This design was run with modified .lib files in place of the original ASAP7 PDK's. Gate delays, capacitances and power were changed (see the excerpt below), so these are not the results of the original ASAP7. The PDK's .lef, .gds and wire RC files are unchanged.

--- src/rtl/fnd_pkg.sv ---
// rtl/fnd_pkg.sv - mode encodings, segment patterns and clamp limit shared by the FND display controller
package fnd_pkg;

    typedef enum logic [1:0] {
        MODE_STOPWATCH  = 2'b00,
        MODE_MICROWAVE  = 2'b01,
        MODE_AIR_HANDLE = 2'b10,
        MODE_BLANK      = 2'b11
    } mode_t;

    typedef enum logic [1:0] {
        CONV_IDLE,
        CONV_LOAD,
        CONV_SHIFT,
        CONV_COMMIT
    } conv_state_t;

    localparam logic [6:0]  SEG_0       = 7'h40;
    localparam logic [6:0]  SEG_1       = 7'h79;
    localparam logic [6:0]  SEG_2       = 7'h24;
    localparam logic [6:0]  SEG_3       = 7'h30;
    localparam logic [6:0]  SEG_4       = 7'h19;
    localparam logic [6:0]  SEG_5       = 7'h12;
    localparam logic [6:0]  SEG_6       = 7'h02;
    localparam logic [6:0]  SEG_7       = 7'h78;
    localparam logic [6:0]  SEG_8       = 7'h00;
    localparam logic [6:0]  SEG_9       = 7'h10;
    localparam logic [6:0]  SEG_BLANK   = 7'h7F;
    localparam logic [13:0] CLAMP_LIMIT = 14'd9999;

    function automatic logic [6:0] seg_pattern(input logic [3:0] digit);
        case (digit)
            4'd0:    return SEG_0;
            4'd1:    return SEG_1;
            4'd2:    return SEG_2;
            4'd3:    return SEG_3;
            4'd4:    return SEG_4;
            4'd5:    return SEG_5;
            4'd6:    return SEG_6;
            4'd7:    return SEG_7;
            4'd8:    return SEG_8;
            4'd9:    return SEG_9;
            default: return SEG_BLANK;
        endcase
    endfunction

endpackage

--- src/rtl/fnd_display_ctrl_bin2bcd_seq.sv ---
// rtl/fnd_display_ctrl_bin2bcd_seq.sv - free-running iterative double-dabble converter, 14-bit binary to 4-digit BCD
module bin2bcd_seq
    import fnd_pkg::*;
(
    input  logic        clk,
    input  logic        reset,
    input  logic [13:0] bin,
    output logic [15:0] bcd,
    output logic        valid
);

    conv_state_t conv_state;
    logic [15:0] bcd_work;
    logic [13:0] bin_work;
    logic [3:0]  iter;
    logic [29:0] shifted;

    function automatic logic [15:0] add3(input logic [15:0] v);
        logic [15:0] r;
        r = '0;
        for (int i = 0; i < 4; i++) begin
            r[i*4 +: 4] = (v[i*4 +: 4] >= 4'd5) ? v[i*4 +: 4] + 4'd3 : v[i*4 +: 4];
        end
        return r;
    endfunction

    always_comb begin
        shifted = {add3(bcd_work), bin_work} << 1;
    end

    // bcd only changes together with the valid pulse, so consumers never see a partial result
    always_ff @(posedge clk or posedge reset) begin
        if (reset) begin
            conv_state <= CONV_IDLE;
            bcd_work   <= '0;
            bin_work   <= '0;
            iter       <= '0;
            bcd        <= '0;
            valid      <= 1'b0;
        end else begin
            valid <= 1'b0;
            case (conv_state)
                CONV_IDLE: begin
                    conv_state <= CONV_LOAD;
                end
                CONV_LOAD: begin
                    bin_work   <= bin;
                    bcd_work   <= '0;
                    iter       <= '0;
                    conv_state <= CONV_SHIFT;
                end
                CONV_SHIFT: begin
                    {bcd_work, bin_work} <= shifted;
                    iter                 <= iter + 4'd1;
                    if (iter == 4'd13) begin
                        bcd        <= shifted[29:14];
                        valid      <= 1'b1;
                        conv_state <= CONV_COMMIT;
                    end
                end
                CONV_COMMIT: begin
                    conv_state <= CONV_LOAD;
                end
                default: begin
                    conv_state <= CONV_IDLE;
                end
            endcase
        end
    end

endmodule

--- src/rtl/fnd_display_ctrl.sv ---
// rtl/fnd_display_ctrl.sv - four-digit multiplexed FND controller; optional blinking under FND_BLINK_EN
module fnd_display_ctrl
    import fnd_pkg::*;
#(
    parameter int unsigned REFRESH_CYCLES = 100_000,
    parameter int unsigned BLINK_CYCLES   = 50_000_000
) (
    input  logic        clk,
    input  logic        reset,
    input  logic [1:0]  state,
    input  logic [13:0] watch_seg_data,
    input  logic [13:0] oven_seg_data,
    input  logic [13:0] air_seg_data,
    input  logic [3:0]  dp_mask,
    input  logic        blink,
    output logic [3:0]  an,
    output logic [7:0]  seg
);

    localparam int REF_W = (REFRESH_CYCLES > 1) ? $clog2(REFRESH_CYCLES) : 1;

    logic [13:0]      selected;
    logic [13:0]      clamped;
    logic [15:0]      bcd;
    logic             bcd_valid;
    logic [15:0]      disp_reg;
    logic [REF_W-1:0] refresh_cnt;
    logic [1:0]       idx;
    logic [3:0]       nibble;
    logic             blank_blink;
    logic             blank;

    always_comb begin
        selected = '0;
        case (mode_t'(state))
            MODE_STOPWATCH:  selected = watch_seg_data;
            MODE_MICROWAVE:  selected = oven_seg_data;
            MODE_AIR_HANDLE: selected = air_seg_data;
            default:         selected = '0;
        endcase
        clamped = (selected > CLAMP_LIMIT) ? CLAMP_LIMIT : selected;
    end

    bin2bcd_seq u_bin2bcd (
        .clk   (clk),
        .reset (reset),
        .bin   (clamped),
        .bcd   (bcd),
        .valid (bcd_valid)
    );

`ifdef FND_BLINK_EN
    localparam int BLINK_W = (BLINK_CYCLES > 1) ? $clog2(BLINK_CYCLES) : 1;

    logic [BLINK_W-1:0] blink_cnt;
    logic               blink_phase;

    // dropping blink clears the phase so the next blink period starts visible
    always_ff @(posedge clk or posedge reset) begin
        if (reset) begin
            blink_cnt   <= '0;
            blink_phase <= 1'b0;
        end else if (!blink) begin
            blink_cnt   <= '0;
            blink_phase <= 1'b0;
        end else if (blink_cnt == BLINK_W'(BLINK_CYCLES - 1)) begin
            blink_cnt   <= '0;
            blink_phase <= ~blink_phase;
        end else begin
            blink_cnt <= blink_cnt + 1'b1;
        end
    end

    assign blank_blink = blink & blink_phase;
`else
    localparam int unsigned blink_cycles_unused = BLINK_CYCLES;
    logic blink_unused;

    assign blink_unused = blink;
    assign blank_blink  = 1'b0;
`endif

    assign nibble = disp_reg[{idx, 2'b00} +: 4];
    assign blank  = (mode_t'(state) == MODE_BLANK) | blank_blink;

    always_ff @(posedge clk or posedge reset) begin
        if (reset) begin
            refresh_cnt <= '0;
            idx         <= '0;
            disp_reg    <= '0;
            an          <= 4'b1111;
            seg         <= 8'hFF;
        end else begin
            if (refresh_cnt == REF_W'(REFRESH_CYCLES - 1)) begin
                refresh_cnt <= '0;
                idx         <= idx + 2'd1;
            end else begin
                refresh_cnt <= refresh_cnt + 1'b1;
            end
            if (bcd_valid) begin
                disp_reg <= bcd;
            end
            an  <= blank ? 4'b1111 : ~(4'b0001 << idx);
            seg <= {~dp_mask[idx], seg_pattern(nibble)};
        end
    end

endmodule

--- config.mk ---
export PLATFORM = asap7
export DESIGN_NAME = fnd_display_ctrl
export DESIGN_NICKNAME = d
export VERILOG_FILES = /design/src/rtl/fnd_pkg.sv /design/src/rtl/fnd_display_ctrl_bin2bcd_seq.sv /design/src/rtl/fnd_display_ctrl.sv
export SDC_FILE = /design/constraint.sdc
export NUM_CORES = 1
export LEC_CHECK = 0
export BC_NLDM_LIB_FILES = /design/modified/asap7sc7p5t_AO_RVT_FF_nldm_211120.lib /design/modified/asap7sc7p5t_INVBUF_RVT_FF_nldm_220122.lib /design/modified/asap7sc7p5t_OA_RVT_FF_nldm_211120.lib /design/modified/asap7sc7p5t_SIMPLE_RVT_FF_nldm_211120.lib /design/modified/asap7sc7p5t_SEQ_RVT_FF_nldm_220123.lib
export BUFFER_PORTS_ARGS = -buffer_cell BUFx2_ASAP7_75t_R
export CORE_MARGIN = 1
export CORE_UTILIZATION = 36
export CORNER = BC
export CTS_CLUSTER_SIZE = 28
export DETAILED_ROUTE_END_ITERATION = 10
export PLACE_DENSITY = 0.68
export SETUP_SLACK_MARGIN = 5.0
export SLEW_MARGIN = 5
export SYNTH_ARGS = -nofsm -noshare
export SYNTH_HDL_FRONTEND = slang
export SYNTH_SLANG_ARGS = --single-unit
export TNS_END_PERCENT = 50
--- constraint.sdc ---
# times in ps, capacitances in fF
create_clock -name clk -period 230 [get_ports clk]
set_input_delay 11.5 -clock clk [delete_from_list [all_inputs] [get_ports clk]]
set_output_delay 11.5 -clock clk [all_outputs]
set_load 10 [all_outputs]
--- asap7_excerpts/config.mk ---
# From asap7/config.mk (excerpt)
# A value set with ?= is a default, which the design's own settings replace.
export DONT_USE_CELLS          = *x1p*_ASAP7* *xp*_ASAP7*
export DONT_USE_CELLS          += SDF* ICG*
export PLACE_DENSITY ?= 0.60
export MIN_ROUTING_LAYER       ?= M2
export MIN_CLK_ROUTING_LAYER   ?= M4
export MAX_ROUTING_LAYER       ?= M7
--- asap7_excerpts/tech.lef ---
# From asap7/lef/asap7_tech_1x_201209.lef (excerpt)
LAYER M1
  TYPE ROUTING ;
  DIRECTION VERTICAL ;
  PITCH 0.036 ;
  WIDTH 0.018 ;
END M1
LAYER M2
  TYPE ROUTING ;
  DIRECTION HORIZONTAL ;
  WIDTH 0.018 ;
  PITCH 0.045 0.036 ;
END M2
LAYER M3
  TYPE ROUTING ;
  DIRECTION VERTICAL ;
  PITCH 0.036 ;
  WIDTH 0.018 ;
END M3
LAYER M4
  TYPE ROUTING ;
  DIRECTION HORIZONTAL ;
  PITCH 0.048 ;
  WIDTH 0.024 ;
END M4
LAYER M5
  TYPE ROUTING ;
  DIRECTION VERTICAL ;
  PITCH 0.048 ;
  WIDTH 0.024 ;
END M5
LAYER M6
  TYPE ROUTING ;
  DIRECTION HORIZONTAL ;
  PITCH 0.064 ;
  WIDTH 0.032 ;
END M6
LAYER M7
  TYPE ROUTING ;
  DIRECTION VERTICAL ;
  PITCH 0.064 ;
  WIDTH 0.032 ;
  TYPE ROUTING ;
  DIRECTION VERTICAL ;
END M7
# From asap7/lef/asap7sc7p5t_28_R_1x_220121a.lef (excerpt)
SITE asap7sc7p5t
  CLASS CORE ;
  SIZE 0.054 BY 0.270 ;
END asap7sc7p5t
--- asap7_excerpts/setRC.tcl ---
# From asap7/setRC.tcl (excerpt)
# kohm/um and fF/um, for estimates until the routed wires are extracted.
set_layer_rc -layer M2 -resistance 4.62311E-02 -capacitance 1.84542E-01
set_layer_rc -layer M3 -resistance 3.63251E-02 -capacitance 1.53955E-01
set_layer_rc -layer M4 -resistance 2.03083E-02 -capacitance 1.89434E-01
set_layer_rc -layer M5 -resistance 1.93005E-02 -capacitance 1.71593E-01
set_layer_rc -layer M6 -resistance 1.18619E-02 -capacitance 1.76146E-01
set_layer_rc -layer M7 -resistance 1.25311E-02 -capacitance 1.47030E-01
set_wire_rc -signal -resistance 3.23151E-02 -capacitance 1.73323E-01
set_wire_rc -clock -resistance 5.13971E-02 -capacitance 1.44549E-01
--- asap7_excerpts/modified/cells.lib ---
/* modified .lib: these are not the original PDK's values */
/* An excerpt, not the whole library; the values are the modified ones that the flow read. Cells:
   for some kinds of gate, the type with the most total area after synthesis of the first run. Some
   cells of the worst setup path after layout of the first run are included. Some of that path's
   arcs have their delay table, with only the index points near the path's slews and loads. Of an
   arc's conditions, only those that set its delay on the path are kept. The other tables are
   samples, cut to their first index points. All files have the units and conditions of the first.
   Everything else is left out. */
/* /design/modified/asap7sc7p5t_AO_RVT_FF_nldm_211120.lib (modified) */
library (asap7sc7p5t_AO_RVT_FF_nldm_211120) {
  delay_model : table_lookup;
  capacitive_load_unit (1,ff);
  leakage_power_unit : "1pW";
  time_unit : "1ps";
  voltage_unit : "1V";
  nom_voltage : 0.77;
  lu_table_template (delay_template_7x7_x1) {
    variable_1 : input_net_transition;
    variable_2 : total_output_net_capacitance;
  }
  power_lut_template (power_template_7x7_x1) {
    variable_1 : input_transition_time;
    variable_2 : total_output_net_capacitance;
  }
  cell (AO21x1_ASAP7_75t_R) {
    area : 0.08748;
    leakage_power () {
      value : 88.5763;
    }
    pin (Y) {
      direction : output;
      function : "(A1 * A2) + (B)";
      internal_power () {
        related_pin : "B";
        when : "(!A1 * !A2)";
        rise_power (power_template_7x7_x1) {
          index_1 ("5, 10");
          index_2 ("0.72, 1.44, 2.88");
          values ( \
            "0.160686, 0.168246, 0.174801", \
            "0.152971, 0.159191, 0.165977" \
          );
        }
      }
    }
    pin (A1) {
      direction : input;
      capacitance : 0.570407;
    }
    pin (A2) {
      direction : input;
      capacitance : 0.583439;
    }
    pin (B) {
      direction : input;
      capacitance : 0.583706;
    }
  }
  cell (AO221x1_ASAP7_75t_R) {
    area : 0.1458;
    pin (Y) {
      direction : output;
      function : "(A1 * A2) + (B1 * B2) + (C)";
      timing () {
        related_pin : "C";
        timing_sense : positive_unate;
        timing_type : combinational;
        when : "(A1 * !A2 * !B1 * !B2)";
        cell_rise (delay_template_7x7_x1) {
          index_1 ("40, 80");
          index_2 ("0.72, 1.44");
          values ( \
            "15.3058, 16.9142", \
            "18.9643, 20.6566" \
          );
        }
      }
    }
    pin (A1) {
      direction : input;
      capacitance : 0.482446;
    }
    pin (A2) {
      direction : input;
      capacitance : 0.450995;
    }
    pin (B1) {
      direction : input;
      capacitance : 0.5248;
    }
    pin (B2) {
      direction : input;
      capacitance : 0.494579;
    }
    pin (C) {
      direction : input;
      capacitance : 0.491659;
    }
  }
}
/* /design/modified/asap7sc7p5t_INVBUF_RVT_FF_nldm_220122.lib (modified) */
library (asap7sc7p5t_INVBUF_RVT_FF_nldm_211120) {
  lu_table_template (delay_template_7x7_x1) {
    variable_1 : input_net_transition;
    variable_2 : total_output_net_capacitance;
  }
  cell (BUFx2_ASAP7_75t_R) {
    area : 0.0729;
    leakage_power () {
      value : 81.7599;
    }
    pin (Y) {
      direction : output;
      function : "A";
      timing () {
        related_pin : "A";
        timing_sense : positive_unate;
        timing_type : combinational;
        cell_rise (delay_template_7x7_x1) {
          index_1 ("5, 10");
          index_2 ("1.44, 2.88, 5.76");
          values ( \
            "14.8863, 17.5691, 22.3264", \
            "16.675, 19.351, 24.1112" \
          );
        }
      }
    }
    pin (A) {
      direction : input;
      capacitance : 0.669369;
    }
  }
  cell (BUFx6f_ASAP7_75t_R) {
    area : 0.1458;
    pin (Y) {
      direction : output;
      function : "A";
      timing () {
        related_pin : "A";
        timing_sense : positive_unate;
        timing_type : combinational;
        cell_fall (delay_template_7x7_x1) {
          index_1 ("10, 20");
          index_2 ("23.04, 46.08, 92.16, 184.32");
          values ( \
            "26.2126, 36.9356, 58.0811, 100.263", \
            "29.7475, 40.4988, 61.6467, 103.837" \
          );
        }
      }
    }
    pin (A) {
      direction : input;
      capacitance : 1.54647;
    }
  }
  cell (INVx1_ASAP7_75t_R) {
    area : 0.04374;
    leakage_power () {
      value : 29.0284;
    }
    pin (Y) {
      direction : output;
      function : "!A";
      timing () {
        related_pin : "A";
        timing_sense : negative_unate;
        timing_type : combinational;
        cell_rise (delay_template_7x7_x1) {
          index_1 ("5, 10");
          index_2 ("0.72, 1.44");
          values ( \
            "3.86104, 5.32916", \
            "4.9598, 6.57931" \
          );
        }
      }
    }
    pin (A) {
      direction : input;
      capacitance : 0.683716;
    }
  }
}
/* /design/modified/asap7sc7p5t_OA_RVT_FF_nldm_211120.lib (modified) */
library (asap7sc7p5t_OA_RVT_FF_nldm_211120) {
  lu_table_template (delay_template_7x7_x1) {
    variable_1 : input_net_transition;
    variable_2 : total_output_net_capacitance;
  }
  cell (OA21x2_ASAP7_75t_R) {
    area : 0.10206;
    leakage_power () {
      value : 92.3465;
    }
    pin (Y) {
      direction : output;
      function : "(A1 * B) + (A2 * B)";
    }
    pin (A1) {
      direction : input;
      capacitance : 0.8657;
    }
    pin (A2) {
      direction : input;
      capacitance : 0.907886;
    }
    pin (B) {
      direction : input;
      capacitance : 0.890849;
    }
  }
  cell (OA22x2_ASAP7_75t_R) {
    area : 0.1458;
    pin (Y) {
      direction : output;
      function : "(A1 * B1) + (A1 * B2) + (A2 * B1) + (A2 * B2)";
      timing () {
        related_pin : "A2";
        timing_sense : positive_unate;
        timing_type : combinational;
        when : "(!A1 * B1 * !B2)";
        cell_rise (delay_template_7x7_x1) {
          index_1 ("5, 10");
          index_2 ("1.44, 2.88");
          values ( \
            "16.6247, 19.2514", \
            "18.1451, 20.7251" \
          );
        }
      }
    }
    pin (A1) {
      direction : input;
      capacitance : 0.85514;
    }
    pin (A2) {
      direction : input;
      capacitance : 0.909427;
    }
    pin (B1) {
      direction : input;
      capacitance : 0.788484;
    }
    pin (B2) {
      direction : input;
      capacitance : 0.865488;
    }
  }
}
/* /design/modified/asap7sc7p5t_SIMPLE_RVT_FF_nldm_211120.lib (modified) */
library (asap7sc7p5t_SIMPLE_RVT_FF_nldm_250407) {
  lu_table_template (delay_template_7x7) {
    variable_1 : input_net_transition;
    variable_2 : total_output_net_capacitance;
  }
  power_lut_template (power_template_7x7) {
    variable_1 : input_transition_time;
    variable_2 : total_output_net_capacitance;
  }
  cell (AND2x2_ASAP7_75t_R) {
    area : 0.08748;
    cell_leakage_power : 93.2173;
    leakage_power () {
      value : 93.2173;
    }
    pin (Y) {
      direction : output;
      function : "(A * B)";
      timing () {
        related_pin : "A";
        timing_sense : positive_unate;
        timing_type : combinational;
        cell_rise (delay_template_7x7) {
          index_1 ("5, 10");
          index_2 ("1.44, 2.88");
          values ( \
            "14.8064, 17.3417", \
            "15.7947, 18.3276" \
          );
        }
      }
    }
    pin (A) {
      direction : input;
      capacitance : 0.52594;
    }
    pin (B) {
      direction : input;
      capacitance : 0.53662;
    }
  }
  cell (MAJx2_ASAP7_75t_R) {
    area : 0.13122;
    cell_leakage_power : 153.564;
    leakage_power () {
      value : 153.564;
    }
    pin (Y) {
      direction : output;
      function : "(A * B) + (A * C) + (B * C)";
      timing () {
        related_pin : "A";
        timing_sense : positive_unate;
        timing_type : combinational;
        cell_rise (delay_template_7x7) {
          index_1 ("5, 10");
          index_2 ("1.44, 2.88");
          values ( \
            "19.0902, 22.0437", \
            "20.7494, 23.6983" \
          );
        }
      }
    }
    pin (A) {
      direction : input;
      capacitance : 0.759102;
    }
    pin (B) {
      direction : input;
      capacitance : 1.4383;
    }
    pin (C) {
      direction : input;
      capacitance : 1.23862;
    }
  }
  cell (NAND2x1_ASAP7_75t_R) {
    area : 0.08748;
    cell_leakage_power : 83.246;
    leakage_power () {
      value : 83.246;
    }
    pin (Y) {
      direction : output;
      function : "(!A) + (!B)";
      timing () {
        related_pin : "B";
        timing_sense : negative_unate;
        timing_type : combinational;
        cell_rise (delay_template_7x7) {
          index_1 ("40, 80, 160");
          index_2 ("11.52, 23.04, 46.08");
          values ( \
            "42.5276, 69.8505, 124.304", \
            "54.9619, 82.5621, 137.035", \
            "74.0501, 107.515, 162.429" \
          );
        }
      }
      internal_power () {
        related_pin : "B";
        rise_power (power_template_7x7) {
          index_1 ("5, 10");
          index_2 ("0.72, 1.44");
          values ( \
            "0.450646, 0.492702", \
            "0.411016, 0.447504" \
          );
        }
      }
    }
    pin (A) {
      direction : input;
      capacitance : 1.30557;
    }
    pin (B) {
      direction : input;
      capacitance : 1.30747;
    }
  }
  cell (NOR2x1_ASAP7_75t_R) {
    area : 0.08748;
    cell_leakage_power : 38.5332;
    leakage_power () {
      value : 38.5332;
    }
    pin (Y) {
      direction : output;
      function : "(!A * !B)";
      timing () {
        related_pin : "A";
        timing_sense : negative_unate;
        timing_type : combinational;
        cell_rise (delay_template_7x7) {
          index_1 ("5, 10, 20");
          index_2 ("0.72, 1.44, 2.88");
          values ( \
            "6.31528, 8.07355, 11.5125", \
            "7.44964, 9.26403, 12.7202", \
            "8.91106, 11.0743, 14.9147" \
          );
        }
      }
    }
    pin (A) {
      direction : input;
      capacitance : 1.49253;
    }
    pin (B) {
      direction : input;
      capacitance : 1.51274;
    }
  }
  cell (OR3x1_ASAP7_75t_R) {
    area : 0.08748;
    cell_leakage_power : 73.5348;
    leakage_power () {
      value : 73.5348;
    }
    pin (Y) {
      direction : output;
      function : "(A) + (B) + (C)";
      timing () {
        related_pin : "A";
        timing_sense : positive_unate;
        timing_type : combinational;
        cell_rise (delay_template_7x7) {
          index_1 ("5, 10");
          index_2 ("0.72, 1.44");
          values ( \
            "6.98987, 8.44627", \
            "7.97454, 9.43278" \
          );
        }
      }
    }
    pin (A) {
      direction : input;
      capacitance : 0.666769;
    }
    pin (B) {
      direction : input;
      capacitance : 0.625451;
    }
    pin (C) {
      direction : input;
      capacitance : 0.659193;
    }
  }
  cell (TIEHIx1_ASAP7_75t_R) {
    area : 0.04374;
    cell_leakage_power : 0.985924;
    leakage_power () {
      value : 0.985924;
    }
    pin (H) {
      direction : output;
      function : "1";
    }
  }
  cell (XNOR2x2_ASAP7_75t_R) {
    area : 0.16038;
    cell_leakage_power : 104.968;
    leakage_power () {
      value : 104.968;
    }
    pin (Y) {
      direction : output;
      function : "(A * B) + (!A * !B)";
      timing () {
        related_pin : "A";
        timing_sense : non_unate;
        timing_type : combinational;
        cell_rise (delay_template_7x7) {
          index_1 ("5, 10, 20");
          index_2 ("1.44, 2.88, 5.76");
          values ( \
            "13.4779, 14.9518, 17.5978", \
            "14.229, 15.7063, 18.3496", \
            "15.5434, 17.0188, 19.669" \
          );
        }
      }
    }
    pin (A) {
      direction : input;
      capacitance : 1.36362;
    }
    pin (B) {
      direction : input;
      capacitance : 1.27807;
    }
  }
}
/* /design/modified/asap7sc7p5t_SEQ_RVT_FF_nldm_220123.lib (modified) */
library (asap7sc7p5t_SEQ_RVT_FF_nldm_220123) {
  lu_table_template (delay_template_7x7) {
    variable_1 : input_net_transition;
    variable_2 : total_output_net_capacitance;
  }
  power_lut_template (passive_power_template_7x1) {
    variable_1 : input_transition_time;
  }
  cell (DFFASRHQNx1_ASAP7_75t_R) {
    area : 0.37908;
    leakage_power () {
      value : 129.656;
    }
    pin (QN) {
      direction : output;
      function : "IQN";
      timing () {
        related_pin : "CLK";
        timing_sense : non_unate;
        timing_type : rising_edge;
        cell_fall (delay_template_7x7) {
          index_1 ("20, 40, 80");
          index_2 ("1.44, 2.88, 5.76");
          values ( \
            "33.1327, 37.8133, 44.9402", \
            "36.2013, 40.8752, 48.0078", \
            "40.2774, 44.9539, 52.0833" \
          );
        }
      }
    }
    pin (CLK) {
      direction : input;
      capacitance : 0.608814;
      internal_power () {
        when : "(!D * !RESETN * !SETN * !QN)";
        rise_power (passive_power_template_7x1) {
          index_1 ("5, 10");
          values ( \
            "0.52182, 0.51427" \
          );
        }
      }
    }
    pin (D) {
      direction : input;
      capacitance : 0.754349;
    }
    pin (RESETN) {
      direction : input;
      capacitance : 0.97152;
    }
    pin (SETN) {
      direction : input;
      capacitance : 1.409;
    }
    ff (IQN,IQNN) {
      clear : "!SETN";
      clocked_on : "CLK";
      next_state : "!D";
      preset : "!RESETN";
    }
  }
}
# results with the modified .lib
* Use of the excerpt's cells after synthesis of the first run
Instances and area:
- DFFASRHQNx1 | count 100, area of all instances 37.908 um2
- AO21x1 | count 65, area of all instances 5.686 um2
- NAND2x1 | count 55, area of all instances 4.811 um2
- OA21x2 | count 45, area of all instances 4.593 um2
- INVx1 | count 71, area of all instances 3.106 um2
- BUFx2 | count 36, area of all instances 2.624 um2
- AND2x2 | count 26, area of all instances 2.274 um2
- OR3x1 | count 20, area of all instances 1.750 um2
- NOR2x1 | count 17, area of all instances 1.487 um2
- AO221x1 | count 10, area of all instances 1.458 um2
- XNOR2x2 | count 9, area of all instances 1.443 um2
- OA22x2 | count 4, area of all instances 0.583 um2
- BUFx6f | count 3, area of all instances 0.437 um2
- MAJx2 | count 1, area of all instances 0.131 um2
- TIEHIx1 | count 1, area of all instances 0.044 um2
- types not in the excerpt (19) | count 139, area of all instances 15.601 um2
- total | count 602, area of all instances 83.937 um2

* Worst setup path after layout of the first run, arc by arc
Loads are pin plus wire capacitance. Wire resistance can move a delay away from a plain table lookup.
Start of the path: path type register -> register, launch clock arrival 60.1 ps
Arc by arc:
- DFFASRHQNx1 | pins CLK->QN, edge in and out rise->fall, input wire delay 0.0 ps, input transition 27.0 ps, fanout 2, output load 2.28 fF, arc delay 36.9 ps, output arrival 97.0 ps
- BUFx6f | pins A->Y, edge in and out fall->fall, input wire delay 0.1 ps, input transition 17.8 ps, fanout 45, output load 50.71 fF, arc delay 28.7 ps, output arrival 125.8 ps
- NAND2x1 | pins B->Y, edge in and out fall->rise, input wire delay 18.8 ps, input transition 82.6 ps, fanout 11, output load 11.65 fF, arc delay 55.4 ps, output arrival 199.9 ps
- AO221x1 | pins C->Y, edge in and out rise->rise, input wire delay 1.3 ps, input transition 76.5 ps, fanout 1, output load 0.75 fF, arc delay 18.7 ps, output arrival 219.9 ps
- BUFx2 | pins A->Y, edge in and out rise->rise, input wire delay 0.1 ps, input transition 6.9 ps, fanout 1, output load 0.97 fF, arc delay 14.7 ps, output arrival 234.7 ps
- OA22x2 | pins A2->Y, edge in and out rise->rise, input wire delay 0.1 ps, input transition 7.1 ps, fanout 1, output load 0.82 fF, arc delay 16.1 ps, output arrival 250.9 ps
- BUFx2 | pins A->Y, edge in and out rise->rise, input wire delay 0.1 ps, input transition 7.2 ps, fanout 1, output load 0.90 fF, arc delay 14.6 ps, output arrival 265.6 ps
At the end point: arrival time 265.7 ps, required time 283.7 ps, path slack 18.0 ps

# results with the modified .lib
==> tab_implementation.tex, run 1 <==
\begin{tabular}{lr}
\hline
Metric & Value \\
\hline
\multicolumn{2}{l}{\textbf{Flow run}} \\
Max-cap violations & 0 \\
\multicolumn{2}{l}{\textbf{Final layout}} \\
Footprint of the multi-input gates & just under 40 um\^{}2 \\
Area Overhead vs Synth & 19.3\% \\
Number of nets in the layout & approximately 850 \\
\# diodes & 0 \\
Area used by sequential logic in the layout & 37.9 um\^{}2 \\
Fill cells & 1181 \\
Design Area, Final & $\sim$100 um\^{}2 \\
Final core utilization & 0.435 \\
Number of flip-flops in the largest register & 17 \\
Share of cells above drive strength 1 & 0.355 \\
Register with the highest flop count & refresh\_cnt \\
\multicolumn{2}{l}{\textbf{Pwr}} \\
Power per Cell Area & 27400 nW/um\^{}2 \\
Worst ir drop on vdd & $\sim$0.012 V \\
Leakage component of the power & between 40 and 50 nW \\
Overall Power & 2.74 mW \\
\multicolumn{2}{l}{\textbf{Synthesis}} \\
Top-area cell type share of the netlist area & 0.452 \\
Synth area leaders & DFFASRHQNx1 (45\%), AO21x1 (6.8\%), NAND2x1 (5.7\%), OA21x2 (5.5\%), INVx1 (3.7\%) \\
Number of synthesized register bits & 100 \\
FFs w/ async S/R, synth & 1.00 \\
Syn Area/Cell & approximately 0.14 um\^{}2 \\
Netlist area before placement & between 80 and 90 um\^{}2 \\
Library cell with the highest instance count after synthesis & DFFASRHQNx1 \\
Cell count after synthesis & around 600 \\
Count of unique library cells instantiated by Yosys & 34 \\
Commonest register cell after synthesis & DFFASRHQNx1 \\
Leading area contributor after synthesis & DFFASRHQNx1 \\
List of most frequent post-synthesis cells & DFFASRHQNx1 (100), INVx1 (71), AO21x1 (65) \\
Yosys Warn Count & 1 \\
Sequential element share of the synthesized area & 0.452 \\
\multicolumn{2}{l}{\textbf{Routing}} \\
Number of DRC violations after detailed routing & 0 \\
Per-cell routed wire length & between 1 and 1.5 um \\
Detailed Route WL & around 1.4 mm \\
Initial DRT Pass Iterations & 4 \\
Via density & roughly 6.3 \\
Routed Antenna Nets & 0 \\
Number of vias after detailed routing & just under 6k \\
Number of DRC markers after the initial detailed-route iteration & around 170 \\
\multicolumn{2}{l}{\textbf{Timing}} \\
Max-slew violation count & 0 \\
Total count of hold-check failures in the final report & 0 \\
RSZ-0062 raised after global routing & false \\
Relative slew margins & 0.646 \\
Transition time of the tightest slew-check pin & between 100 and 150 ps \\
Minimum clock period & approximately 210 ps \\
Period utilization & 0.922 \\
Number of setup violations in the final report & 0 \\
Setup Skew & roughly 4.1 ps \\
Max Clk Rate & $\sim$4700 MHz \\
Final total negative setup slack & 0 ps \\
\multicolumn{2}{l}{\textbf{CTS}} \\
CTS clock-pin slew for the worst setup and hold paths & roughly 27 ps \\
Clk Latency, worst-skew pair & approximately 61 ps \\
CTS Sinks & 100 \\
Clk buf depth & 2 \\
Buffer cell driving the clock tree root & BUFx4 \\
Htree depth & 3 \\
Number of clock buffers inserted by TritonCTS & 9 \\
CTS tree & done \\
\multicolumn{2}{l}{\textbf{Placed design}} \\
Final estimated routing congestion in global placement & between 0.5 and 0.6 \\
IO Port Bufs & 61 \\
Post-place instance area & approximately 94 um\^{}2 \\
Estimated wirelength of the detail-placed design & roughly 1000 um \\
\multicolumn{2}{l}{\textbf{GRT}} \\
Pin count of the biggest net entering global routing & between 50 and 60 \\
Congestion Overflow GR & 0 \\
Total GRT Usage & 0.0575 \\
Number of global-route vias before repair & approximately 5.3k \\
Global-route wire length before repair & around 2.3 mm \\
\multicolumn{2}{l}{\textbf{Floorplanning}} \\
Core Area & around 230 um\^{}2 \\
Die Width & around 17 um \\
Total Die Area & 298 um\^{}2 \\
Die span in y & approximately 17 um \\
Count of boundary I/O pins & 63 \\
Initial Utilization & 0.365 \\
Number of rows in the core area & 56 \\
\multicolumn{2}{l}{\textbf{Worst setup path}} \\
Category of the most critical setup path & reg2reg \\
Maximum net fanout on the critical path & between 40 and 50 \\
Startpoint type of the worst setup path & flop \\
Worst Path Arrival & about 270 ps \\
Endpoint class of the critical path & flop \\
Required time of the worst setup path & $\sim$280 ps \\
\multicolumn{2}{l}{\textbf{Hold path}} \\
Worst hold-check path type & in2reg \\
\multicolumn{2}{l}{\textbf{Status}} \\
Status & completed \\
\hline
\end{tabular}
## worst max-delay path: stages (launching register included)
cell and delay, ps:
DFFASRHQNx1 37, BUFx6f 29, NAND2x1 55, AO221x1 19, BUFx2 15, OA22x2 16, BUFx2 15
## placed cells by master, fill, tap and decap left out, types with 17 or more instances in the layout
master,count
AO21x1,65
TIEHIx1,100
NOR2x1,17
OR2x2,17
AND2x2,26
INVx1,70
OR3x1,20
OAI21x1,25
NAND2x1,55
OA21x2,45
BUFx2,120
DFFASRHQNx1,100
OA211x2,20
## final timing paths
kind / slack, ps / from / cells after the start / end
worst max-delay path: 18 / u_bin2bcd.conv_state[1]$_DFFE_PP0P_ / 6 / u_bin2bcd.bin_work[2]$_DFFE_PP0P_
worst min-delay path: 2 / watch_seg_data[10] / 5 / u_bin2bcd.bin_work[10]$_DFFE_PP0P_
worst max register to register: 18 / u_bin2bcd.conv_state[1]$_DFFE_PP0P_ / 6 / u_bin2bcd.bin_work[2]$_DFFE_PP0P_
worst min register to register: 30 / u_bin2bcd.bcd[15]$_DFFE_PP0P_ / 1 / u_bin2bcd.bcd[15]$_DFFE_PP0P_
max in group asynchronous: 123 / reset / 6 / u_bin2bcd.bcd_work[15]$_DFFE_PP0P_
min in group asynchronous: 15 / reset / 5 / refresh_cnt[3]$_DFF_PP0_
## layout make-up
class / count / share of cell area
Inverter: 74 / 0.0329
Clock buffer: 13 / 0.0162
Multi-Input combinational cell: 381 / 0.390
Sequential cell: 100 / 0.378
Tie cell: 100 / 0.0437
Tap cell: 112 / 0.0326
Clock inverter: 2 / 0.00408
Timing Repair Buffer: 131 / 0.102
## metal layers
| layer | wire length (um) | up-vias | global-route usage |
|---|---|---|---|
| M2 | 526 | 3203 | 0.128 |
| M1 | - | 2322 | - |
| M5 | 13 | 0 | 0.00849 |
| M7 | 0 | - | 0 |
| M3 | 699 | 225 | 0.117 |
| M4 | 128 | 15 | 0.0276 |
| M6 | 0 | 0 | 0 |
## stage by stage
stage	worst slack [ps]	instances	hold WS, ps
floorplan	50.8	701	18.4
global placement	41.4	841	28.2
detailed placement	40.9	841	29.4
CTS	30.3	909	0.196
global route	15.2	913	0.403
finish	18.0	913	2.33
## cell families (layout without fill, tap and decap cells)
family          after synthesis  in the layout  share of synthesized area
compound gates              201            201                      0.258
xor+xnor                     16             16                     0.0306
fa+ha+maj                     1              1                    0.00156
buf+inv                     120            220                     0.0829
flops                       100            100                      0.452
other cells                   1            100                   0.000521
simple gates                163            163                      0.175
## what timing repair did
item / 4_1_cts / 5_1_grt
resized for setup: 0 / 0
hold buffers: 53 / 4
setup buffers: 0 / 0
endpoints found under the hold margin: 45 / 4
## power breakdown
group,switching [mW],leakage [nW],internal [mW]
registers,0.181,7.52,1.13
clock network,0.249,1.38,0.203
logic,0.434,35.9,0.545
(Power assumes the default switching activity.)
==> run 2, diff against run 1 <==
ABC_AREA = 1   (was unset)
# results with the modified .lib
==> tab_implementation.tex, run 2 <==
\begin{tabular}{lr}
\hline
Metric & Value \\
\hline
\multicolumn{2}{l}{\textbf{Timing}} \\
Setup Skew & 5.76 ps (+1.64 ps) \\
Max Clk Rate & 5070 MHz (+7.4\%) \\
Max-slew violation count & 0 (unchanged) \\
Minimum clock period & 197 ps (-14.6 ps) \\
Transition time of the tightest slew-check pin & 91.5 ps (-21.7 ps) \\
Worst setup margin & 32.6 ps (+14.6 ps) \\
Total count of hold-check failures in the final report & 0 (unchanged) \\
RSZ-0062 raised after global routing & false \\
Number of setup violations in the final report & 0 (unchanged) \\
Period utilization & 0.858 (-0.0637) \\
Relative slew margins & 0.714 (+0.0680) \\
Final total negative setup slack & 0 ps (unchanged) \\
\multicolumn{2}{l}{\textbf{Floorplanning}} \\
Initial Utilization & 0.366 (+0.00184) \\
Die Width & 17.0 um (-1.4\%) \\
Count of boundary I/O pins & 63 (unchanged) \\
Number of rows in the core area & 55 (-1.8\%) \\
Die span in y & 17.0 um (-1.4\%) \\
Core Area & 222 um\^{}2 (-3.5\%) \\
Total Die Area & 290 um\^{}2 (-2.7\%) \\
\multicolumn{2}{l}{\textbf{Routing}} \\
Number of DRC markers after the initial detailed-route iteration & 106 (-38\%) \\
Per-cell routed wire length & 1.47 um (-1.8\%) \\
Number of vias after detailed routing & 5563 (-3.5\%) \\
Routed Antenna Nets & 0 (unchanged) \\
Number of DRC violations after detailed routing & 0 (unchanged) \\
Initial DRT Pass Iterations & 3 (-1) \\
Detailed Route WL & 1.39 mm (+1.2\%) \\
Via density & 5.91 (-6.4\%) \\
\multicolumn{2}{l}{\textbf{Final layout}} \\
\# diodes & 0 (unchanged) \\
Register with the highest flop count & refresh\_cnt \\
Share of cells above drive strength 1 & 0.290 (-0.0645) \\
Most frequent standard cell in the layout excluding fill and tap cells & BUFx2 \\
Number of nets in the layout & 877 (+3.4\%) \\
Leading cell types in the layout, fill and taps excluded & BUFx2 (142), INVx1 (135), DFFASRHQNx1 (100), TIEHIx1 (100), NOR2x1 (62) \\
Area Overhead vs Synth & 23.2\% \\
Number of flip-flops in the largest register & 17 (unchanged) \\
\multicolumn{2}{l}{\textbf{Worst setup path}} \\
Depth of the worst register-to-register path & 10 (+4) \\
RR Startpoint & u\_bin2bcd.conv\_state[0]\$\_DFFE\_PP0P\_ \\
Master of the slowest instance on the critical path & INVx1 \\
End of the worst register-to-register path & u\_bin2bcd.bin\_work[8]\$\_DFFE\_PP0P\_ \\
Endpoint class of the critical path & flop \\
CP Cell Sequence & INVx1 -> NOR2x1 -> INVx1 -> OAI21x1 -> BUFx2 -> AOI21x1 -> BUFx2 -> INVx1 -> AOI21x1 -> INVx2 \\
Maximum net fanout on the critical path & 15 (-67\%) \\
Critical Path Start & u\_bin2bcd.conv\_state[0]\$\_DFFE\_PP0P\_ \\
Worst Path Arrival & 259 ps (-6 ps) \\
Worst stage delay on the critical path & 47 ps (-9 ps) \\
Most frequent CP cell & INVx1 \\
Startpoint type of the worst setup path & flop \\
Top delay family on crit path & buffers and inverters \\
Worst setup slack for register-to-register paths & 33 ps (+15 ps) \\
Category of the most critical setup path & reg2reg \\
Combined buffer and inverter count along the critical path & 6 (+3) \\
Required time of the worst setup path & 292 ps (+8 ps) \\
\multicolumn{2}{l}{\textbf{Pwr}} \\
Power per Cell Area & 28300 nW/um\^{}2 (+3.3\%) \\
Power share of the combinational group & 0.370 (+0.013) \\
Switching Share & 0.328 (+0.0129) \\
Overall Power & 2.84 mW (+3.4\%) \\
Leakage component of the power & 40.6 nW (-9.5\%) \\
Power share of the clock group & 0.145 (-0.020) \\
Sw power & 0.930 mW (+7.6\%) \\
Worst ir drop on vdd & 0.0109 V (-9.0\%) \\
Part of the total power dissipated in sequential elements & 0.486 (+0.008) \\
Internal Power & 1.91 mW (+1.5\%) \\
\multicolumn{2}{l}{\textbf{GRT}} \\
Global-route wire length before repair & 2.38 mm (+1.7\%) \\
Number of global-route vias before repair & 5369 (+1.4\%) \\
Congestion Overflow GR & 0 (unchanged) \\
Pin count of the biggest net entering global routing & 45 (-17\%) \\
Total GRT Usage & 0.0627 (+0.00522) \\
\multicolumn{2}{l}{\textbf{Placed design}} \\
Worst slack at placement & 57.2 ps (+16.3 ps) \\
Final estimated routing congestion in global placement & 0.543 (+2.5\%) \\
IO Port Bufs & 61 (unchanged) \\
Estimated wirelength of the detail-placed design & 1.04 mm (+6.3\%) \\
\multicolumn{2}{l}{\textbf{Synthesis}} \\
Top-area cell type share of the netlist area & 0.466 (+0.0142) \\
Synthesized-area fraction occupied by xor and xnor cells & 0.0355 (+0.00490) \\
Commonest register cell after synthesis & DFFASRHQNx1 \\
Cell count after synthesis & 588 (-2.3\%) \\
Syn Area/Cell & 0.138 um\^{}2 (-0.73\%) \\
Share of synthesized cell area in full adder, half adder and majority cells & 0 (-0.00156) \\
Count of unique library cells instantiated by Yosys & 39 (+15\%) \\
Synth area leaders & DFFASRHQNx1 (47\%), INVx1 (7.3\%), NOR2x1 (6.7\%), AO21x1 (4.6\%), AOI21x1 (4.0\%) \\
Netlist area before placement & 81.4 um\^{}2 (-3.0\%) \\
Library cell with the highest instance count after synthesis & INVx1 \\
Number of synthesized register bits & 100 (unchanged) \\
Sequential element share of the synthesized area & 0.466 (+0.0142) \\
FFs w/ async S/R, synth & 1.00 (unchanged) \\
Largest family of logic cells by synthesized area & compound AO/OA/AOI/OAI gates \\
Simple-gate portion of the synthesized area & 0.176 (+0.000652) \\
Synthesized-area fraction occupied by ao, oa, aoi and oai cells & 0.211 (-0.0467) \\
Leading area contributor after synthesis & DFFASRHQNx1 \\
Yosys Warn Count & 1 (unchanged) \\
List of most frequent post-synthesis cells & INVx1 (136), DFFASRHQNx1 (100), NOR2x1 (62) \\
\multicolumn{2}{l}{\textbf{CTS}} \\
Clk Latency, worst-skew pair & 61 ps (about the same) \\
CTS clock-pin slew for the worst setup and hold paths & 31 ps (+3 ps) \\
Clk buf depth & 2 (unchanged) \\
Htree depth & 3 (unchanged) \\
Number of gates resized after cts & 0 (unchanged) \\
Buffer cell driving the clock tree root & BUFx4 \\
Number of clock buffers inserted by TritonCTS & 9 (unchanged) \\
CTS Sinks & 100 (unchanged) \\
Post-CTS setup buffer count & 0 (unchanged) \\
CTS tree & done \\
\multicolumn{2}{l}{\textbf{Flow run}} \\
Max-cap violations & 0 (unchanged) \\
\multicolumn{2}{l}{\textbf{Hold path}} \\
Worst hold-check path type & in2async \\
\multicolumn{2}{l}{\textbf{Status}} \\
Status & completed \\
\hline
\end{tabular}
==> run 2: cell families (layout without fill, tap and decap cells) <==
family | after synthesis | in the layout
compound gates | 143 | 143
xor+xnor | 18 | 18
buf+inv | 174 | 318
flops | 100 | 100
other cells | 1 | 100
simple gates | 152 | 152
==> run 2: how the worst max path moves through the flow <==
stage	end	depth (start not counted)	slack, ps
after detailed placement	seg[4]$_DFF_PP1_	7	57
after global routing	u_bin2bcd.bin_work[8]$_DFFE_PP0P_	10	27
after CTS	u_bin2bcd.bin_work[8]$_DFFE_PP0P_	10	35
after floorplan	seg[4]$_DFF_PP1_	8	67
final	u_bin2bcd.bin_work[8]$_DFFE_PP0P_	10	33
after global placement	seg[4]$_DFF_PP1_	7	58
==> run 2: power by group through the flow <==
stage                     clock network, mW  logic [mW]  registers [mW]
after global routing                  0.440        1.10            1.39
final                                 0.410        1.05            1.38
after global placement                    0       0.995            1.41
after floorplan                           0       0.902            1.39
after CTS                             0.421        1.05            1.38
after detailed placement                  0        1.00            1.41
==> run 2: cell type report <==
type                       count  area [um^2]
multi-input combinational    313         34.4
fill                        1139          122
tie                          100         4.37
clock buffer                  13         1.25
clock inverter                 3        0.962
timing repair buffer         147         11.0
sequential                   100         37.9
inverter                     155         7.17
tap                          110         3.21
==> run 2: stage by stage <==
stage,utilization,cell area [um^2],hold WS [ps],instances
final,0.451,100,2.32,941
after CTS,0.451,100,0.296,941
after global placement,0.416,92.3,24.3,847
after floorplan,-,85.7,10.4,687
after detailed placement,0.416,92.3,24.2,847
after global routing,0.451,100,0.515,941
==> run 2: timing repair <==
| action | in CTS | in global routing |
|---|---|---|
| endpoints found under the hold margin | 39 | 0 |
| endpoints found under the setup margin | 0 | 0 |
| hold buffers | 78 | 0 |
==> run 2: worst reg2reg max path: cells and delay by family, from the launching register on <==
kind | cells | stage delay, ps
buffers and inverters | 6 | 101
DFF | 1 | 39
and+or+nand+nor | 1 | 25
AOI/OAI and AO/OA | 3 | 32
==> run 2: routing by layer <==
layer / vias up / wire length (um) / part of all wire / global-route usage
M7: - / 0 / 0 / 0
M6: 0 / 0 / 0 / 0
M5: 0 / 47 / 0.034 / 0.0183
M4: 49 / 100 / 0.072 / 0.0214
M3: 224 / 686 / 0.50 / 0.128
M2: 3046 / 551 / 0.40 / 0.140
M1: 2244 / - / - / -
==> run 3, diff against run 2 <==
CORE_UTILIZATION = 54   (was 36)
PLACE_DENSITY = 0.89   (was 0.68)
# results with the modified .lib
==> tab_implementation.tex, run 3 (synthesis gave the netlist of run 2 again) <==
\begin{tabular}{lr}
\hline
Metric & Value \\
\hline
\multicolumn{2}{l}{\textbf{Pwr}} \\
Overall Power & 2.82 mW (-0.60\%) \\
Leakage component of the power & 40.0 nW (-1.3\%) \\
Worst ir drop on vdd & 0.00817 V (-25\%) \\
Power per Cell Area & 28700 nW/um\^{}2 (+1.4\%) \\
\multicolumn{2}{l}{\textbf{Routing}} \\
Via density & 6.51 (+10\%) \\
Routed Antenna Nets & 0 (unchanged) \\
Number of DRC violations after detailed routing & 0 (unchanged) \\
Number of DRC markers after the initial detailed-route iteration & 109 (+2.8\%) \\
Number of vias after detailed routing & 5920 (+6.4\%) \\
Initial DRT Pass Iterations & 4 (+1) \\
Per-cell routed wire length & 1.71 um (+16\%) \\
Detailed Route WL & 1.56 mm (+12\%) \\
\multicolumn{2}{l}{\textbf{Worst setup path}} \\
Required time of the worst setup path & 281 ps (-11 ps) \\
Maximum net fanout on the critical path & 15 (unchanged) \\
Worst Path Arrival & 245 ps (-15 ps) \\
Worst stage delay on the critical path & 49 ps (+3 ps) \\
Master of the slowest instance on the critical path & INVx1 \\
CP Cell Sequence & INVx1 -> NOR2x1 -> INVx1 -> AND3x1 -> AO221x1 -> BUFx2 \\
Startpoint type of the worst setup path & flop \\
Most frequent CP cell & INVx1 \\
Endpoint class of the critical path & flop \\
Category of the most critical setup path & reg2reg \\
\multicolumn{2}{l}{\textbf{Timing}} \\
Final Hold Slack & 5.48 ps (+3.15 ps) \\
Setup Skew & 5.08 ps (-0.680 ps) \\
Transition time of the tightest slew-check pin & 169 ps (+77.2 ps) \\
RSZ-0062 raised after global routing & false \\
Minimum clock period & 194 ps (-3.23 ps) \\
Relative slew margins & 0.473 (-0.241) \\
Max-slew violation count & 0 (unchanged) \\
Number of setup violations in the final report & 0 (unchanged) \\
Period utilization & 0.844 (-0.0140) \\
Final total negative setup slack & 0 ps (unchanged) \\
Total count of hold-check failures in the final report & 0 (unchanged) \\
Max Clk Rate & 5150 MHz (+1.7\%) \\
Worst setup margin & 35.9 ps (+3.23 ps) \\
\multicolumn{2}{l}{\textbf{Final layout}} \\
Share of cells above drive strength 1 & 0.280 (-0.00952) \\
Design Area, Final & 98.3 um\^{}2 (-2.0\%) \\
Number of nets in the layout & 867 (-1.1\%) \\
\# diodes & 0 (unchanged) \\
Final core utilization & 0.663 (+0.212) \\
Number of standard cells in the final layout excluding fillers & 910 (-3.3\%) \\
Register with the highest flop count & refresh\_cnt \\
Number of flip-flops in the largest register & 17 (unchanged) \\
Most frequent standard cell in the layout excluding fill and tap cells & INVx1 \\
Area Overhead vs Synth & 20.8\% \\
Leading cell types in the layout, fill and taps excluded & INVx1 (135), BUFx2 (134), DFFASRHQNx1 (100), TIEHIx1 (100), NOR2x1 (62) \\
\multicolumn{2}{l}{\textbf{GRT}} \\
Total GRT Usage & 0.0951 (+0.0324) \\
Number of global-route vias before repair & 5747 (+7.0\%) \\
Congestion Overflow GR & 0 (unchanged) \\
Global-route wire length before repair & 2.59 mm (+8.6\%) \\
Pin count of the biggest net entering global routing & 78 (+73\%) \\
\multicolumn{2}{l}{\textbf{Placed design}} \\
Final estimated routing congestion in global placement & 0.578 (+6.3\%) \\
Placed instance count & 825 (-2.6\%) \\
Worst slack at placement & 55.5 ps (-1.69 ps) \\
Post-place instance area & 91.8 um\^{}2 (-0.57\%) \\
IO Port Bufs & 61 (unchanged) \\
Estimated wirelength of the detail-placed design & 1.05 mm (+1.4\%) \\
\multicolumn{2}{l}{\textbf{Hold path}} \\
Worst hold-check path type & in2async \\
\multicolumn{2}{l}{\textbf{CTS}} \\
Clk buf depth & 2 (unchanged) \\
Number of clock buffers inserted by TritonCTS & 9 (unchanged) \\
Htree depth & 3 (unchanged) \\
CTS tree & done \\
CTS Sinks & 100 (unchanged) \\
CTS clock-pin slew for the worst setup and hold paths & 26 ps (-5 ps) \\
Buffer cell driving the clock tree root & BUFx4 \\
Clk Latency, worst-skew pair & 61 ps (about the same) \\
\multicolumn{2}{l}{\textbf{Status}} \\
Status & completed \\
\multicolumn{2}{l}{\textbf{Floorplanning}} \\
Die span in y & 14.3 um (-16\%) \\
Number of rows in the core area & 45 (-18\%) \\
Count of boundary I/O pins & 63 (unchanged) \\
Initial Utilization & 0.549 (+0.182) \\
Die Width & 14.3 um (-16\%) \\
Total Die Area & 204 um\^{}2 (-30\%) \\
Core Area & 148 um\^{}2 (-33\%) \\
\multicolumn{2}{l}{\textbf{Flow run}} \\
Max-cap violations & 0 (unchanged) \\
\hline
\end{tabular}
==> run 3: cell types whose count changed in the layout (fill, tap and decap cells not counted) <==
cell          before  now
BUFx3              5    4
BUFx2            142  134
BUFx24             0    1
CKINVDCx8          1    0
BUFx4f             1    0
CKINVDCx5p33       2    0
BUFx6f             3    1
INVx3              2    5
==> run 3: critical path: cells and delay by family, from the launching register on <==
family	cells	cell delay (ps)
compound gates	1	11
buf+inv	3	73
flops	1	39
simple gates	2	57
==> run 3: final cells by class <==
cell class              instances  area [um^2]
clock buffers                  12         1.14
clock inverters                 3        0.219
fillers                       623         50.0
inverters                     155         7.17
multi-input cells             313         34.4
flip-flops and latches        100         37.9
well taps                      90         2.62
tie cells                     100         4.37
repair buffers                137         10.5
==> run 3: final timing paths <==
| kind | slack [ps] | depth (start not counted) | endpoint | startpoint |
|---|---|---|---|---|
| setup / recovery | 36 | 6 | u_bin2bcd.bin_work[11]$_DFFE_PP0P_ | u_bin2bcd.conv_state[0]$_DFFE_PP0P_ |
| hold / removal | 5 | 4 | idx[1]$_DFFE_PP0P_ | reset |
| setup reg to reg | 36 | 6 | u_bin2bcd.bin_work[11]$_DFFE_PP0P_ | u_bin2bcd.conv_state[0]$_DFFE_PP0P_ |
| hold reg to reg | 28 | 0 | refresh_cnt[0]$_DFF_PP0_ | refresh_cnt[0]$_DFF_PP0_ |
| max in group asynchronous | 124 | 5 | u_bin2bcd.bcd[15]$_DFFE_PP0P_ | reset |
| min in group clk | 6 | 4 | an[2]$_DFF_PP1_ | state[0] |
==> run 3: power breakdown <==
group | leakage (nW) | switching (mW) | internal, mW
sequential | 7.72 | 0.133 | 1.24
combinational | 31.4 | 0.559 | 0.510
clock | 0.897 | 0.241 | 0.132
total | 40.0 | 0.934 | 1.89
==> run 3: per-layer routing <==
| metal | track usage | up-vias | wire length, um |
|---|---|---|---|
| M7 | 0 | - | 0 |
| M6 | 0 | 0 | 0 |
| M5 | 0.0381 | 2 | 75 |
| M4 | 0.0189 | 82 | 145 |
| M3 | 0.209 | 431 | 839 |
| M2 | 0.196 | 3182 | 496 |
| M1 | - | 2223 | - |
==> run 3: what timing repair did <==
| action | CTS | global route |
|---|---|---|
| hold endpoints to repair | 39 | 0 |
| setup buffers | 0 | 0 |
| hold buffers | 70 | 0 |
| gates resized for setup | 0 | 0 |
